### src/rtl/div_16bit_seq_pkg.sv
// Shared constants and types for the sequential restoring divider.
package div_16bit_seq_pkg;

    // Default operand / quotient / remainder width; also the iteration count.
    localparam int WIDTH = 16;

    // Iteration counter width (counts 0 .. WIDTH-1).
    localparam int CNT_W = $clog2(WIDTH);

    // Quotient reported for a divide by zero.
    localparam logic [WIDTH-1:0] DIV0_QUOT = '1;

    typedef enum logic [1:0] {
        S_IDLE = 2'd0,
        S_RUN  = 2'd1,
        S_DONE = 2'd2
    } div_state_t;

endpackage

### src/rtl/div_16bit_seq_sub_step.sv
// One restoring-division step: trial subtract the divisor from the shifted
// partial remainder at W+1 bits, keep the difference when there is no borrow,
// otherwise restore the shifted remainder.
module div_sub_step #(
    parameter int W = 16
) (
    input  logic [W:0]   i_rem_sh,
    input  logic [W-1:0] i_divisor,
    output logic [W-1:0] o_rem,
    output logic         o_qbit
);

    logic [W:0]   w_b;
    logic [W:0]   w_g;
    logic [W:0]   w_p;
    logic [W+1:0] w_c;
    logic [W-1:0] w_diff;

    // A - B computed as A + ~B + 1 with generate/propagate carries.
    assign w_b    = ~{1'b0, i_divisor};
    assign w_g    = i_rem_sh & w_b;
    assign w_p    = i_rem_sh ^ w_b;
    assign w_c[0] = 1'b1;

    for (genvar i = 0; i <= W; i++) begin : g_carry
        assign w_c[i+1] = w_g[i] | (w_p[i] & w_c[i]);
    end

    // Bit W of the difference is always zero when there is no borrow, since
    // the trial result is then below the divisor; only the low W bits matter.
    assign w_diff = w_p[W-1:0] ^ w_c[W-1:0];

    // Carry-out set means no borrow: the divisor fits, quotient bit is 1.
    assign o_qbit = w_c[W+1];
    // On a borrow the shifted remainder is below the divisor, so it fits in W bits.
    assign o_rem  = o_qbit ? w_diff : i_rem_sh[W-1:0];

endmodule

### src/rtl/div_16bit_seq.sv
// Sequential unsigned restoring divider, one quotient bit per clock, with a
// start/ready request side and an out_valid/out_ready result side.
module div_16bit_seq
    import div_16bit_seq_pkg::*;
#(
    parameter int WIDTH = div_16bit_seq_pkg::WIDTH
) (
    input  logic             clk,
    input  logic             rst_n,
    input  logic             start,
    input  logic [WIDTH-1:0] dividend,
    input  logic [WIDTH-1:0] divisor,
    output logic             ready,
    output logic             out_valid,
    input  logic             out_ready,
    output logic [WIDTH-1:0] quotient,
    output logic [WIDTH-1:0] remainder,
    output logic             div_by_zero
);

    localparam int                CW   = (WIDTH > 1) ? $clog2(WIDTH) : 1;
    localparam logic [CW-1:0]     LAST = CW'(WIDTH - 1);

    div_state_t       r_state;
    div_state_t       w_state_nxt;
    logic [CW-1:0]    r_cnt;
    logic [WIDTH-1:0] r_rem;      // partial remainder
    logic [WIDTH-1:0] r_dvd;      // dividend bits shifting out, quotient bits shifting in
    logic [WIDTH-1:0] r_divisor;
    logic [WIDTH-1:0] r_quot;
    logic [WIDTH-1:0] r_remo;
    logic             r_dbz;

    logic [WIDTH:0]   w_rem_sh;
    logic [WIDTH-1:0] w_rem_nxt;
    logic             w_qbit;
    logic             w_accept;
    logic             w_last;

    assign w_accept = (r_state == S_IDLE) && start;
    assign w_last   = (r_cnt == LAST);
    assign w_rem_sh = {r_rem, r_dvd[WIDTH-1]};

    div_sub_step #(.W(WIDTH)) u_step (
        .i_rem_sh  (w_rem_sh),
        .i_divisor (r_divisor),
        .o_rem     (w_rem_nxt),
        .o_qbit    (w_qbit)
    );

    // State register.
    always_ff @(posedge clk or negedge rst_n) begin
        if (!rst_n) r_state <= S_IDLE;
        else        r_state <= w_state_nxt;
    end

    // Next-state and handshake outputs.
    always_comb begin
        w_state_nxt = r_state;
        ready       = 1'b0;
        out_valid   = 1'b0;
        case (r_state)
            S_IDLE: begin
                ready = 1'b1;
                if (start) w_state_nxt = (divisor == '0) ? S_DONE : S_RUN;
            end
            S_RUN: begin
                if (w_last) w_state_nxt = S_DONE;
            end
            S_DONE: begin
                out_valid = 1'b1;
                if (out_ready) w_state_nxt = S_IDLE;
            end
            default: w_state_nxt = S_IDLE;
        endcase
    end

    // Operand capture, iteration datapath and result registers. Results are
    // only written when an operation finishes, so they hold through IDLE.
    always_ff @(posedge clk or negedge rst_n) begin
        if (!rst_n) begin
            r_cnt     <= '0;
            r_rem     <= '0;
            r_dvd     <= '0;
            r_divisor <= '0;
            r_quot    <= '0;
            r_remo    <= '0;
            r_dbz     <= 1'b0;
        end else begin
            case (r_state)
                S_IDLE: begin
                    if (w_accept) begin
                        r_divisor <= divisor;
                        r_dvd     <= dividend;
                        r_rem     <= '0;
                        r_cnt     <= '0;
                        if (divisor == '0) begin
                            r_quot <= '1;
                            r_remo <= dividend;
                            r_dbz  <= 1'b1;
                        end
                    end
                end
                S_RUN: begin
                    r_rem <= w_rem_nxt;
                    r_dvd <= {r_dvd[WIDTH-2:0], w_qbit};
                    r_cnt <= r_cnt + 1'b1;
                    if (w_last) begin
                        r_quot <= {r_dvd[WIDTH-2:0], w_qbit};
                        r_remo <= w_rem_nxt;
                        r_dbz  <= 1'b0;
                    end
                end
                default: ;
            endcase
        end
    end

    assign quotient    = r_quot;
    assign remainder   = r_remo;
    assign div_by_zero = r_dbz;

endmodule
### config.mk
export PLATFORM = ihp-sg13g2
export DESIGN_NAME = div_16bit_seq
export DESIGN_NICKNAME = d
export VERILOG_FILES = /design/src/rtl/div_16bit_seq_pkg.sv /design/src/rtl/div_16bit_seq_sub_step.sv /design/src/rtl/div_16bit_seq.sv
export SDC_FILE = /design/constraint.sdc
export NUM_CORES = 1
export LEC_CHECK = 0
export BUFFER_PORTS_ARGS = -buffer_cell sg13g2_buf_2
export CAP_MARGIN = 25
export CORE_MARGIN = 17
export CORE_UTILIZATION = 40
export CTS_CLUSTER_SIZE = 8
export DETAILED_ROUTE_END_ITERATION = 7
export GPL_ROUTABILITY_DRIVEN = 0
export MAX_ROUTING_LAYER = Metal4
export PLACE_DENSITY_LB_ADDON = 0.08
export SYNTH_ARGS = -nofsm -noshare
export SYNTH_HDL_FRONTEND = slang
export SYNTH_HIERARCHICAL = 1
export SYNTH_SLANG_ARGS = --single-unit
### constraint.sdc
create_clock -name clk -period 4.6 [get_ports clk]
set_input_delay 0.46 -clock clk [delete_from_list [all_inputs] [get_ports clk]]
set_output_delay 0.46 -clock clk [all_outputs]
set_load 0.01 [all_outputs]
### After elaboration in Yosys (flattened, before gate mapping)

Cells that the tools add are included.

* bits in registers: 87
* bits in latches: 0
* memory bits (writable): 0
* ROM bits: 0
* output and inout bits: 35
* logic and storage cells: 88
* memories kept: 0

* $add $sub $neg: 1
* multiply operators: 0
* divide/modulo/power cells: 0
* magnitude comparators: 0
* equal/unequal tests: 8
* shift operators: 0
* muxes and demuxes: 26
* bitwise gates (word level): 37
* reductions and logical operators: 8

Operators by type and width (count)
* 16-bit 2-to-1 mux: 9
* 16-bit case mux with 2 select lines: 4
* 17-bit bitwise AND: 1
* 16-bit NOT with 17-bit output: 1
* 1-bit bitwise OR: 17
* 17-bit bitwise XOR: 1
* 1-bit bitwise AND: 16
* 16-bit logical NOT: 1
* 16-bit bitwise XOR: 1
* 2-bit 2-to-1 mux: 4
* 2-bit != test, second input constant: 4
* 4-bit case mux with 2 select lines: 1
* 2-bit case mux with 3 select lines: 1
* 1-bit 2-to-1 mux: 5
* 4-bit by 1-bit adder with 4-bit output, second input constant: 1
* 4-bit == test, second input constant: 1
* 4-bit 2-to-1 mux: 1
* 2-bit AND reduction: 2
* 4-bit AND reduction: 1
* 3-bit AND reduction: 1
* 2-bit by 1-bit == test with 1-bit output, second input constant: 1
* 2-bit == test, second input constant: 1
* 2-bit logical NOT: 1
* 2-bit by 1-bit != test with 1-bit output, second input constant: 1
* 3 further kinds: 3

### Longest topological paths before layout

Gate-level depths: netlist of run 1.

* depth in word-level cells: 38
* gate-level depth with buffers: 14
* mapped depth without buffers: 12

### Modules after synthesis

Netlist of run 1, hierarchy kept.

By module, submodules not included
* div_16bit_seq: times used 1, cells each 327, area each 7177.0 um2, sequential area each 4262.0 um2
* div_sub_step: times used 1, cells each 155, area each 1671.0 um2, sequential area each 0.0 um2

### Worst setup path after synthesis of run 1

No wires, ideal clock.

* path kind: reg2reg
* start point: register r_divisor[6]
* end point: register r_remo[7], in the netlist remainder[7]
* setup time: 0.122 ns
* arrival: 1.751 ns
* data required time: 4.478 ns
* setup slack: 2.727 ns
* stages on the path, launching flop included: 15
* period minus slack after synthesis: 1.873 ns
* cell sequence: dfrbpq_1 -> nor2b_1 -> or4_1 -> nand3b_1 -> a221oi_1 -> nor4_1 -> nor3_2 -> a221oi_1 -> o21ai_1 -> buf_4 -> buf_16 -> nand2_2 -> xnor2_1 -> mux2_1 -> mux2_1

* cells in the longest elaborated chain, start to end: 27
* elaborated cells between the ends (all ways): 29

RTL lines
* start, declared: line div_16bit_seq.sv:29 `logic [WIDTH-1:0] r_divisor;`
* start signal, assigned: line div_16bit_seq.sv:93 `r_divisor <= divisor;`
* 16-bit NOT with 17-bit output *: line div_16bit_seq_sub_step.sv:20 `assign w_b = ~{1'b0, i_divisor};`
* 17-bit bitwise XOR: line div_16bit_seq_sub_step.sv:22 `assign w_p = i_rem_sh ^ w_b;`
* 1-bit bitwise AND: line div_16bit_seq_sub_step.sv:26 `assign w_c[i+1] = w_g[i] | (w_p[i] & w_c[i]);`
* 1-bit bitwise OR *: line div_16bit_seq_sub_step.sv:26
* 1-bit bitwise AND *: line div_16bit_seq_sub_step.sv:26
* 1-bit bitwise OR *: line div_16bit_seq_sub_step.sv:26
* 1-bit bitwise AND *: line div_16bit_seq_sub_step.sv:26
* 1-bit bitwise OR *: line div_16bit_seq_sub_step.sv:26
* [13 not listed]
* 1-bit bitwise OR *: line div_16bit_seq_sub_step.sv:26
* 1-bit bitwise AND *: line div_16bit_seq_sub_step.sv:26
* 1-bit bitwise OR *: line div_16bit_seq_sub_step.sv:26
* via w_qbit: line div_16bit_seq.sv:36 `logic w_qbit;`
* 16-bit 2-to-1 mux *: line div_16bit_seq_sub_step.sv:36 `assign o_rem = o_qbit ? w_diff : i_rem_sh[W-1:0];`
* via w_rem_nxt[7]: line div_16bit_seq.sv:35 `logic [WIDTH-1:0] w_rem_nxt;`
* 16-bit 2-to-1 mux *: line div_16bit_seq.sv:108 `if (w_last) begin`
* 16-bit case mux with 2 select lines *: line div_16bit_seq.sv:90 `case (r_state)`
* end signal, assigned: line div_16bit_seq.sv:99 `r_remo <= dividend;`
* end signal, assigned: line div_16bit_seq.sv:110 `r_remo <= w_rem_nxt;`
* end, declared: line div_16bit_seq.sv:31 `logic [WIDTH-1:0] r_remo;`

Mark *: on every way through the listed nets, which the timed path passes. The rest lies on a longest branch. The select of a mux whose other input is x is not followed.
A chain may end at the register's enable or synchronous reset.

### Worst setup path in the final report of run 1

* start point: register r_divisor[10]
* end point: register r_remo[5], in the netlist remainder[5]

* cells in the longest elaborated chain, start to end: 19
* elaborated cells between the ends (all ways): 20

RTL lines (line)
* 16-bit NOT with 17-bit output *: div_16bit_seq_sub_step.sv:20
* 17-bit bitwise XOR: div_16bit_seq_sub_step.sv:22
* 1-bit bitwise AND: div_16bit_seq_sub_step.sv:26
* 1-bit bitwise OR *: div_16bit_seq_sub_step.sv:26
* 1-bit bitwise AND *: div_16bit_seq_sub_step.sv:26
* 1-bit bitwise OR *: div_16bit_seq_sub_step.sv:26
* 1-bit bitwise AND *: div_16bit_seq_sub_step.sv:26
* 1-bit bitwise OR *: div_16bit_seq_sub_step.sv:26
* [5 not listed]
* 1-bit bitwise OR *: div_16bit_seq_sub_step.sv:26
* 1-bit bitwise AND *: div_16bit_seq_sub_step.sv:26
* 1-bit bitwise OR *: div_16bit_seq_sub_step.sv:26
* via w_qbit: div_16bit_seq.sv:36
* 16-bit 2-to-1 mux *: div_16bit_seq_sub_step.sv:36
* via w_rem_nxt[5]: div_16bit_seq.sv:35
* 16-bit 2-to-1 mux *: div_16bit_seq.sv:108
* 16-bit case mux with 2 select lines *: div_16bit_seq.sv:90

Marked as above.

==> metrics.md, run 1 <==
| Metric | Value |
|---|---|
| Reg2Reg Setup Slack | `2290 ps` |
| Startpoint Class | `flip-flop` |
| Final TNS setup | `0 ps` |
| First-pass GRT wire length | `26.8 mm` |
| Critical path capture point type | `flip-flop` |
| Well tap count | `0` |
| Largest family of logic cells by synthesized area | `simple AND/OR/NAND/NOR gates` |
| Min Tclk post-route | `2310 ps` |
| PortBufs | `70` |
| VDD IR max | `0.00270 V` |
| H-tree depth | `4` |
| Cells after Synth | `482` |
| Post-Route WL | `16.8 mm` |
| Reg-to-reg endpoint | `remainder[5]` |
| Area Overhead vs Synth | `16.4%` |
| Antenna violations before repair | `0` |
| Die area | `0.0334 sq mm` |
| Reg2Reg Depth | `13` |
| Slew Limit Headroom | `86.1%` |
| Initial core utilization | `41.5%` |
| CORE AREA | `0.0213 sq mm` |
| Post-synthesis simple-gate area fraction | `16.8%` |
| Sequential area share after synthesis | `48.2%` |
| CTS Hold Bufs | `0` |
| Pre-antenna DRT Iters | `4` |
| Worst-path fanout max | `8` |
| Worst skew pair latency | `300 ps` |
| # setup viols final | `0` |
| Max-slew violations | `0` |
| RSZ-0062 raised after global routing | `false` |
| Multiplexer area fraction after synthesis | `16.6%` |
| Vias in the first global route | `3,948` |
| Failing checks | `fanout limit` |
| Ant diodes | `0` |
| Synthesized area per cell | `18.4 sq um` |
| Ys Warns | `4` |
| Fmax | `433 MHz` |
| Global route hottest layer | `Metal2` |
| Most frequent cells in the layout | `87 x dfrbpq_1, 81 x mux2_1, 70 x buf_2` |
| Xor/xnor share of the synthesized area | `5.25%` |
| Post-route antenna net violation count | `0` |
| Slowest stage delay, CP | `250 ps` |
| Status | `finished with violations` |
| Rows | `38` |
| Die Wd | `183 microns` |
| Crit path cell chain | `xor2_1, nor4_1, nand3b_1, a221oi_1, nor4_1, nor3_2, a221oi_1, o21ai_1, buf_1, nand3_1, xnor2_1, mux2_1, mux2_1` |
| Gr ovfl total | `0` |
| PwrDens | `359 mW/mm^2` |
| Initial drt markers | `212` |
| Commonest non-fill, non-tap cell in the layout | `dfrbpq_1` |
| Hold endpoint | `div_by_zero` |
| Slowest cell on the critical path | `buf_1` |
| Post-synth cell types | `36` |
| Die H | `183 microns` |
| Min Hold Slack | `288 ps` |
| Drt wl/cell | `28.3 microns` |
| Post-route cell area | `0.0103 sq mm` |
| Pins over their fanout limit | `1` |
| Root buffer cell | `buf_8` |
| Vias | `3,707` |
| Post-route DRC | `0` |
| Top FF cell, synth | `dfrbpq_1` |
| Hold path depth | `2` |
| Synthesized area | `0.00885 sq mm` |
| Maxcap violations | `0` |
| Worst min path class | `flip-flop to flip-flop` |
| Dpl hpwl | `13.4 mm` |
| Fin cells | `594` |
| R2r startpoint | `r_divisor[10]` |
| Post-Syn Nets | `518` |
| Setup bufs post-CTS | `0` |
| Final Total Pwr | `3.70 mW` |
| Placed cell areas | `0.00950 sq mm` |
| Metal4 usage | `0%` |
| Clock Sinks | `87` |
| Vias/cell | `6.24` |
| Lkg Pwr | `750 nW` |
| TritonCTS buffer count | `17` |
| Min-delay src | `div_by_zero` |
| Nets | `623` |
| Worst Skew | `12.6 ps` |
| Final worst path period share | `50.2%` |
| Measured slew at the worst slew-check pin | `349 ps` |
| Post-cts sizing count | `0` |
| Worst Path Arrival | `2500 ps` |
| CTS tree | `done` |
| WS Path Type | `flip-flop to flip-flop` |
| Post-synthesis compound-gate area fraction | `8.07%` |
| I/O pins | `71` |
| GR Layer Usage Metal2 | `17.6%` |
| # placed instances | `568` |
| # fillers | `1,238` |
| Final hold vios | `0` |
| Largest net degree at the start of global routing | `17` |
| Share of layout cells above drive strength 1 | `18.2%` |
| CP required | `4790 ps` |
| Clock-pin slew on the worst setup and hold paths | `30 ps` |
| Flops & latches, synth | `87` |
| Clock Tree Buf Depth | `2` |
| GR Util Metal3 | `11.3%` |
| Total track usage | `9.79%` |
sequential cells by signal, indices dropped and copies added (netlist names):
| name | cells |
|---|---|
| remainder | 16 |
| quotient | 16 |
| r_divisor | 16 |
| r_cnt | 4 |
| div_by_zero | 1 |
| r_state | 2 |
| r_dvd | 16 |
| r_rem | 16 |
critical path: cells and delay by family (launching register included):
kind / cells / cell delay (ps)
flip-flops: 1 / 230
multiplexers: 2 / 250
XOR/XNOR: 2 / 280
AO/OA/AOI/OAI: 3 / 440
AND/OR/NAND/NOR: 5 / 760
buffers and inverters: 1 / 250
area by class of cell:
type	count	area [sq um]	area share, %
clock buffer	17	749	7.28
inverter	32	176	1.71
sequential	87	4260	41.4
timing repair buffer	110	925	8.99
clock inverter	9	49.0	0.476
multi-input combinational	339	4140	40.2
how the worst max path moves through the flow:
stage	start	endpoint	slack [ps]	cells past startpoint
after detailed placement	r_divisor[6]	remainder[5]	2290	13
after global routing	r_divisor[11]	remainder[3]	2070	13
after global placement	r_divisor[10]	remainder[5]	2350	13
after CTS	r_divisor[10]	remainder[5]	2280	13
after floorplan	r_divisor[6]	remainder[7]	2730	14
final	r_divisor[10]	remainder[5]	2290	13
kinds of logic (layout without fill, tap and decap cells):
family	Yosys count	count (layout)
compound gates	70	70
xor+xnor	32	32
buf+inv	56	168
flops	87	87
mux	81	81
simple gates	156	156
per-stage QoR:
step                      setup slack, ps  util [%]
after floorplan                      2730         -
after global placement               2350      44.6
after detailed placement             2290      44.6
after CTS                            2280      48.3
after global routing                 2070      48.3
final                                2290      48.3
per-layer routing:
| metal | share of wire [%] | vias up | wire length (microns) |
|---|---|---|---|
| Metal2 | 52 | 1654 | 8700 |
| Metal1 | - | 1979 | - |
| Metal5 | 0 | - | 0 |
| Metal4 | 2.9 | 0 | 483 |
| Metal3 | 45 | 74 | 7610 |
synthesized netlist by cell type (3+ instances only):
| cell type | n | area share (%) |
|---|---|---|
| inv_1 | 31 | 1.9 |
| buf_1 | 15 | 1.2 |
| a22oi_1 | 20 | 2.5 |
| buf_2 | 5 | 0.51 |
| nor4_1 | 4 | 0.49 |
| nand2_2 | 10 | 1.2 |
| nand3_1 | 5 | 0.51 |
| nor2b_1 | 10 | 1.0 |
| xor2_1 | 6 | 0.98 |
| a221oi_1 | 6 | 0.98 |
| mux2_1 | 81 | 17 |
| nor2_1 | 26 | 2.1 |
| nand3b_1 | 3 | 0.43 |
| nor4_2 | 4 | 0.98 |
| xnor2_1 | 26 | 4.3 |
| nand2_1 | 17 | 1.4 |
| nand2b_1 | 17 | 1.7 |
| a21oi_1 | 27 | 2.8 |
| nor3_1 | 42 | 4.3 |
| dfrbpq_1 | 87 | 48 |
| o21ai_1 | 14 | 1.4 |
| a21o_1 | 3 | 0.43 |
| or2_1 | 4 | 0.41 |
power breakdown:
group / internal (mW) / switching [mW] / total [mW]
combinational: 0.641 / 0.574 / 1.21
sequential: 1.50 / 0.213 / 1.71
clock: 0.526 / 0.242 / 0.769
total: 2.67 / 1.03 / 3.70
No activity file was read; power rests on OpenSTA's default activity.
==> inputs of run 2 (changes only) <==
--- a/config.mk
+++ b/config.mk
@@ -5,6 +5,7 @@
 export SDC_FILE = /design/constraint.sdc
 export NUM_CORES = 1
 export LEC_CHECK = 0
+export ABC_AREA = 1
 export BUFFER_PORTS_ARGS = -buffer_cell sg13g2_buf_2
 export CAP_MARGIN = 25
 export CORE_MARGIN = 17
==> constraint.sdc (replaced) <==
create_clock -name clk -period 2.3 [get_ports clk]
set_input_delay 0.23 -clock clk [delete_from_list [all_inputs] [get_ports clk]]
set_output_delay 0.23 -clock clk [all_outputs]
set_load 0.01 [all_outputs]
==> run 2 against run 1 <==
  * The flow finishes with violations (fanout limit, setup timing)
  * Final cell count rose by 31%
  * Clock skew shrank 0.63 ps
  * Register-to-register slack got worse by 2500 ps
  * Design area up 7.8%
  * Maximum frequency shrank 8.2%
  * Wire length rose by 12%
  * Clock-buffer cell count unchanged
  * Worst setup slack got worse by 2500 ps
  * Hold slack worse by 160 ps
  * Synthesized area down 6.3%
  * Flip-flop and latch count stayed put
==> metrics.md, run 2 <==
| Metric | Value |
|---|---|
| Clock Tree Buf Depth | `2 (unchanged)` |
| Total track usage | `11.7% (+1.9 points)` |
| Slowest stage delay, CP | `210 ps (-40 ps)` |
| Post-synth cell types | `19 (-47%)` |
| Antenna violations before repair | `0 (unchanged)` |
| Worst-path fanout max | `7 (-1)` |
| Metal3 wire length | `8.05 mm (+5.8%)` |
| Top FF cell, synth | `dfrbpq_1` |
| WS Path Type | `flip-flop to flip-flop` |
| Worst Path Arrival | `2700 ps (+200 ps)` |
| # setup viols final | `33 (+33)` |
| Pre-antenna DRT Iters | `4 (unchanged)` |
| CTS tree | `done` |
| Cell family with the largest share of critical-path delay | `simple AND/OR/NAND/NOR gates` |
| Measured slew at the worst slew-check pin | `319 ps (-30.1 ps)` |
| Synthesized area | `0.00829 sq mm (-6.3%)` |
| First-pass GRT wire length | `30.3 mm (+13%)` |
| Commonest non-fill, non-tap cell in the layout | `buf_1` |
| Synthesized area per cell | `15.1 sq um (-18%)` |
| Most frequent cells in the layout | `141 x buf_1, 131 x nand2_1, 86 x dfrbpq_1` |
| Nets | `806 (+29%)` |
| Drt wl/cell | `24.3 microns (-14%)` |
| Cells after Synth | `550 (+14%)` |
| Ant diodes | `0 (unchanged)` |
| CP required | `2480 ps (-2310 ps)` |
| Max-slew violations | `0 (unchanged)` |
| Sequential area share after synthesis | `51.4% (+3.2 points)` |
| Final worst slack | `-215 ps (-2510 ps)` |
| Flops & latches, synth | `87 (unchanged)` |
| Top cell type's share of synthesized area | `51.4% (+3.2 points)` |
| Die area | `0.0317 sq mm (-5.2%)` |
| Metal2 WL | `10.0 mm (+15%)` |
| Vias in the first global route | `4,557 (+15%)` |
| Post-synthesis compound-gate area fraction | `7.99% (-0.082 points)` |
| Initial drt markers | `245 (+16%)` |
| Post-route DRC | `0 (unchanged)` |
| Largest net degree at the start of global routing | `17 (unchanged)` |
| Largest family of logic cells by synthesized area | `simple AND/OR/NAND/NOR gates` |
| CORE AREA | `0.0201 sq mm (-5.8%)` |
| Most common cell in the netlist | `nand2_1` |
| Well tap count | `0 (unchanged)` |
| Die H | `178 microns (-2.6%)` |
| Pins over their fanout limit | `1 (unchanged)` |
| Final TNS setup | `-3810 ps (-3810 ps)` |
| PortBufs | `70 (unchanged)` |
| Ys Warns | `4 (unchanged)` |
| Clock-pin slew on the worst setup and hold paths | `30 ps (about the same)` |
| Clock Sinks | `87 (unchanged)` |
| Final worst path period share | `109% (+59 points)` |
| Worst Skew | `11.9 ps (-0.630 ps)` |
| RSZ-0062 raised after global routing | `true` |
| Slew Limit Headroom | `87.3% (+1.2 points)` |
| Post-Route WL | `18.9 mm (+12%)` |
| Die Wd | `178 microns (-2.6%)` |
| Root buffer cell | `buf_8` |
| Failing checks | `fanout limit, setup timing` |
| Fmax | `398 MHz (-8.2%)` |
| Share of layout cells above drive strength 1 | `25.1% (+6.9 points)` |
| Startpoint Class | `flip-flop` |
| Min Tclk post-route | `2520 ps (+205 ps)` |
| TritonCTS buffer count | `17 (unchanged)` |
| Top cells by count, synth | `167 x nand2_1, 87 x dfrbpq_1, 52 x o21ai_1, 42 x inv_1, 35 x nand3_1` |
| Post-route antenna net violation count | `0 (unchanged)` |
| Top cells by area, synth | `dfrbpq_1 51%, nand2_1 15%, o21ai_1 5.7%` |
| Status | `finished with violations` |
| Maxcap violations | `0 (unchanged)` |
| H-tree depth | `4 (unchanged)` |
| Worst path buffer plus inverter count | `3 (+2)` |
| Vias/cell | `5.54 (-11%)` |
| Dpl hpwl | `13.6 mm (+1.3%)` |
| Multiplexer area fraction after synthesis | `3.72% (-13 points)` |
| Vias | `4,307 (+16%)` |
| CTS Hold Bufs | `0 (unchanged)` |
| Worst path most repeated cell | `nand2_2` |
| Initial core utilization | `41.3% (-0.23 points)` |
| Xor/xnor share of the synthesized area | `4.90% (-0.35 points)` |
| I/O pins | `71 (unchanged)` |
| Final hold vios | `0 (unchanged)` |
| Synth area leader | `dfrbpq_1` |
| Place WS | `-193 ps (-2480 ps)` |
| Post-Syn Nets | `586 (+13%)` |
| Worst skew pair latency | `300 ps (about the same)` |
| WL Metal4 | `772 microns (+60%)` |
| Post-synthesis simple-gate area fraction | `26.5% (+9.7 points)` |
| Critical path capture point type | `flip-flop` |
| Gr ovfl total | `0 (unchanged)` |
| Slowest cell on the critical path | `dfrbpq_2` |
| Rows | `37 (-2.6%)` |
| Worst min path class | `input port to flip-flop` |
| Area Overhead vs Synth | `34.0%` |
run 2: changes by cell type in the layout (fill, tap and decap cells not counted), sizes merged, moves of 6 or more:
cell	change
a221oi	-6
o21ai	+38
nor2	+7
nor3	-43
nand3	+30
inv	+11
nand2	+162
nor4	-8
buf	+117
a21oi	-6
nor2b	-9
mux2	-64
a22oi	-20
run 2: layout make-up:
class	count	area (sq um)
Clock buffer	17	749
Inverter	43	258
Timing Repair Buffer	227	1970
Clock inverter	9	49.0
Multi-Input combinational cell	394	3820
Sequential cell	87	4260
Fill cell	1151	8970
run 2: timing repair:
item	in CTS	in global routing
pin swaps	21	18
setup endpoints to repair	30	34
resized for setup	50	38
hold endpoints to repair	0	0
setup buffers	85	9
run 2: cells by family after synthesis:
logic type	count (synthesis)
AOI/OAI and AO/OA	73
muxes	17
xor gates and xnor gates	28
and+or+nand+nor	276
buffers and inverters	69
DFF	87
run 2: through the flow:
stage	hold WS (ps)	std cells	area (sq um)	util [%]
floorplan	262	550	8290	-
global route	107	777	11100	55.3
global placement	274	690	9420	46.9
finish	133	777	11100	55.3
CTS	110	789	11000	54.8
detailed placement	280	690	9420	46.9
run 2: per-layer routing:
layer / track usage [%] / part of all wire [%] / vias up
Metal1: - / - / 2260
Metal2: 22.0 / 53 / 1942
Metal3: 12.6 / 43 / 105
Metal4: 0.228 / 4.1 / 0
Metal5: - / 0 / -
run 2: final timing paths:
check	from	slack, ps	end	cells after the start
setup / recovery	r_divisor[0]	-220	remainder[7]	39
hold / removal	divisor[14]	130	r_divisor[14]	2
setup reg to reg	r_divisor[0]	-220	remainder[7]	39
hold reg to reg	quotient[7]	280	quotient[7]	2
max in group asynchronous	rst_n	1570	r_rem[5]	3
min in group asynchronous	rst_n	180	quotient[9]	1
Power of run 2 is not shown: default switching activity piles up to over one toggle a cycle in this logic, so the estimate is an artifact.
==> inputs of run 3 (changes only) <==
--- a/config.mk
+++ b/config.mk
@@ -15,6 +15,7 @@
 export GPL_ROUTABILITY_DRIVEN = 0
 export MAX_ROUTING_LAYER = Metal4
 export PLACE_DENSITY_LB_ADDON = 0.08
+export SKIP_CTS_REPAIR_TIMING = 1
 export SYNTH_ARGS = -nofsm -noshare
 export SYNTH_HDL_FRONTEND = slang
 export SYNTH_HIERARCHICAL = 1
==> run 3 against run 2 <==
  * The flow still finishes with violations (fanout limit, setup timing)
  * Global-route usage fell by 1.2 points
  * First-iteration DRC count fell by 40%
  * Hold slack barely moved
  * Flip-flop and latch count did not move
==> metrics.md, run 3 (synthesized netlist as in run 2, its figures left out) <==
| Metric | Value |
|---|---|
| Rows | `37 (unchanged)` |
| Pre-antenna DRT Iters | `4 (unchanged)` |
| Min Tclk post-route | `2450 ps (-69.9 ps)` |
| Max-slew violations | `0 (unchanged)` |
| Gr ovfl total | `0 (unchanged)` |
| WS Path Type | `flip-flop to flip-flop` |
| Critical path capture point type | `flip-flop` |
| First-pass GRT wire length | `27.2 mm (-10%)` |
| Clock Sinks | `87 (unchanged)` |
| Hold path depth | `2 (unchanged)` |
| Most frequent cells in the layout | `140 x nand2_1, 93 x buf_1, 87 x dfrbpq_1` |
| Initial core utilization | `41.3% (unchanged)` |
| TritonCTS buffer count | `17 (unchanged)` |
| Slew Limit Headroom | `86.8% (-0.48 points)` |
| Die area | `0.0317 sq mm (unchanged)` |
| Dpl hpwl | `13.6 mm (unchanged)` |
| Well tap count | `0 (unchanged)` |
| Worst-path fanout max | `8 (+1)` |
| Failing checks | `fanout limit, setup timing` |
| Clock Tree Buf Depth | `2 (unchanged)` |
| Vias in the first global route | `4,215 (-7.5%)` |
| Nets | `750 (-6.9%)` |
| # fillers | `1,186 (+3.0%)` |
| Fmax | `409 MHz (+2.9%)` |
| Min Hold Slack | `133 ps (+0.184 ps)` |
| Reg-to-reg endpoint | `remainder[6]` |
| Worst skew pair latency | `300 ps (about the same)` |
| Share of layout cells above drive strength 1 | `23.2% (-1.9 points)` |
| CP required | `2480 ps (about the same)` |
| Ant diodes | `0 (unchanged)` |
| Post-route DRC | `0 (unchanged)` |
| Measured slew at the worst slew-check pin | `331 ps (+12.1 ps)` |
| Reg2Reg Setup Slack | `-150 ps (+70 ps)` |
| Crit path from | `r_divisor[1]` |
| Post-route antenna net violation count | `0 (unchanged)` |
| Vias | `3,935 (-8.6%)` |
| WL Metal4 | `317 microns (-59%)` |
| Worst Path Arrival | `2620 ps (-80 ps)` |
| Metal3 wire length | `7.67 mm (-4.7%)` |
| Worst path most repeated cell | `nand2_2` |
| Maxcap violations | `0 (unchanged)` |
| CTS tree | `done` |
| Post-Route WL | `17.3 mm (-8.1%)` |
| Hold endpoint | `r_divisor[14]` |
| Final worst slack | `-145 ps (+69.9 ps)` |
| H-tree depth | `4 (unchanged)` |
| Vias/cell | `5.46 (-1.5%)` |
| Final hold vios | `0 (unchanged)` |
| Antenna violations before repair | `0 (unchanged)` |
| Slowest stage delay, CP | `190 ps (-20 ps)` |
| Die H | `178 microns (unchanged)` |
| RSZ-0062 raised after global routing | `true` |
| Worst Skew | `12.1 ps (+0.162 ps)` |
| Clock-pin slew on the worst setup and hold paths | `30 ps (about the same)` |
| Pins over their fanout limit | `1 (unchanged)` |
| PortBufs | `70 (unchanged)` |
| Area Overhead vs Synth | `27.1%` |
| Min-delay src | `divisor[14]` |
| Metal2 WL | `9.36 mm (-6.8%)` |
| Startpoint Class | `flip-flop` |
| Status | `finished with violations` |
| Commonest non-fill, non-tap cell in the layout | `nand2_1` |
| CORE AREA | `0.0201 sq mm (unchanged)` |
| Reg2Reg Depth | `38 (-2.6%)` |
| I/O pins | `71 (unchanged)` |
| Final worst path period share | `106% (-3.0 points)` |
| # setup viols final | `30 (-9.1%)` |
| Total track usage | `10.5% (-1.2 points)` |
| Initial drt markers | `146 (-40%)` |
| Largest net degree at the start of global routing | `17 (unchanged)` |
| Root buffer cell | `buf_8` |
| Drt wl/cell | `24.1 microns (-0.91%)` |
| Slowest cell on the critical path | `dfrbpq_1` |
| Die Wd | `178 microns (unchanged)` |
| Worst min path class | `input port to flip-flop` |
| R2r startpoint | `r_divisor[1]` |
run 3: layout make-up:
class | count | area (sq um) | share of cell area (%)
clock buffer | 17 | 749 | 7.11
clock inverter | 9 | 49.0 | 0.465
inverter | 43 | 243 | 2.31
multi-input combinational | 394 | 3740 | 35.5
sequential | 87 | 4260 | 40.5
timing repair buffer | 171 | 1490 | 14.2
run 3: how the worst max path moves through the flow:
stage | end | slack [ps] | depth (start not counted)
finish | remainder[6] | -150 | 38
global route | remainder[8] | -330 | 38
CTS | remainder[2] | -210 | 38
detailed placement | remainder[2] | -190 | 38
global placement | remainder[2] | -120 | 38
floorplan | remainder[12] | 50 | 38
run 3: routing by layer:
layer | GRT usage (%) | up-vias | share of wire, %
Metal5 | - | - | 0
Metal4 | 0 | 0 | 1.8
Metal3 | 12.1 | 45 | 44
Metal2 | 18.9 | 1738 | 54
Metal1 | - | 2152 | -
run 3: stage by stage:
step / std cells / TNS, ps / setup WS (ps) / utilization, % / instance area, sq um
floorplan: 550 / 0 / 50.1 / - / 8290
global placement: 690 / -872 / -122 / 46.9 / 9420
detailed placement: 690 / -2500 / -193 / 46.9 / 9420
CTS: 716 / -3140 / -209 / 50.9 / 10200
global route: 721 / -8840 / -333 / 52.5 / 10500
finish: 721 / -2120 / -145 / 52.5 / 10500
run 3: worst max-delay path, delay by kind of cell (launching register included):
family / cells / cell delay, ps
compound gates: 2 / 170
buf+inv: 3 / 240
flops: 1 / 190
simple gates: 33 / 1710
Power of run 3 is left out for the same reason.
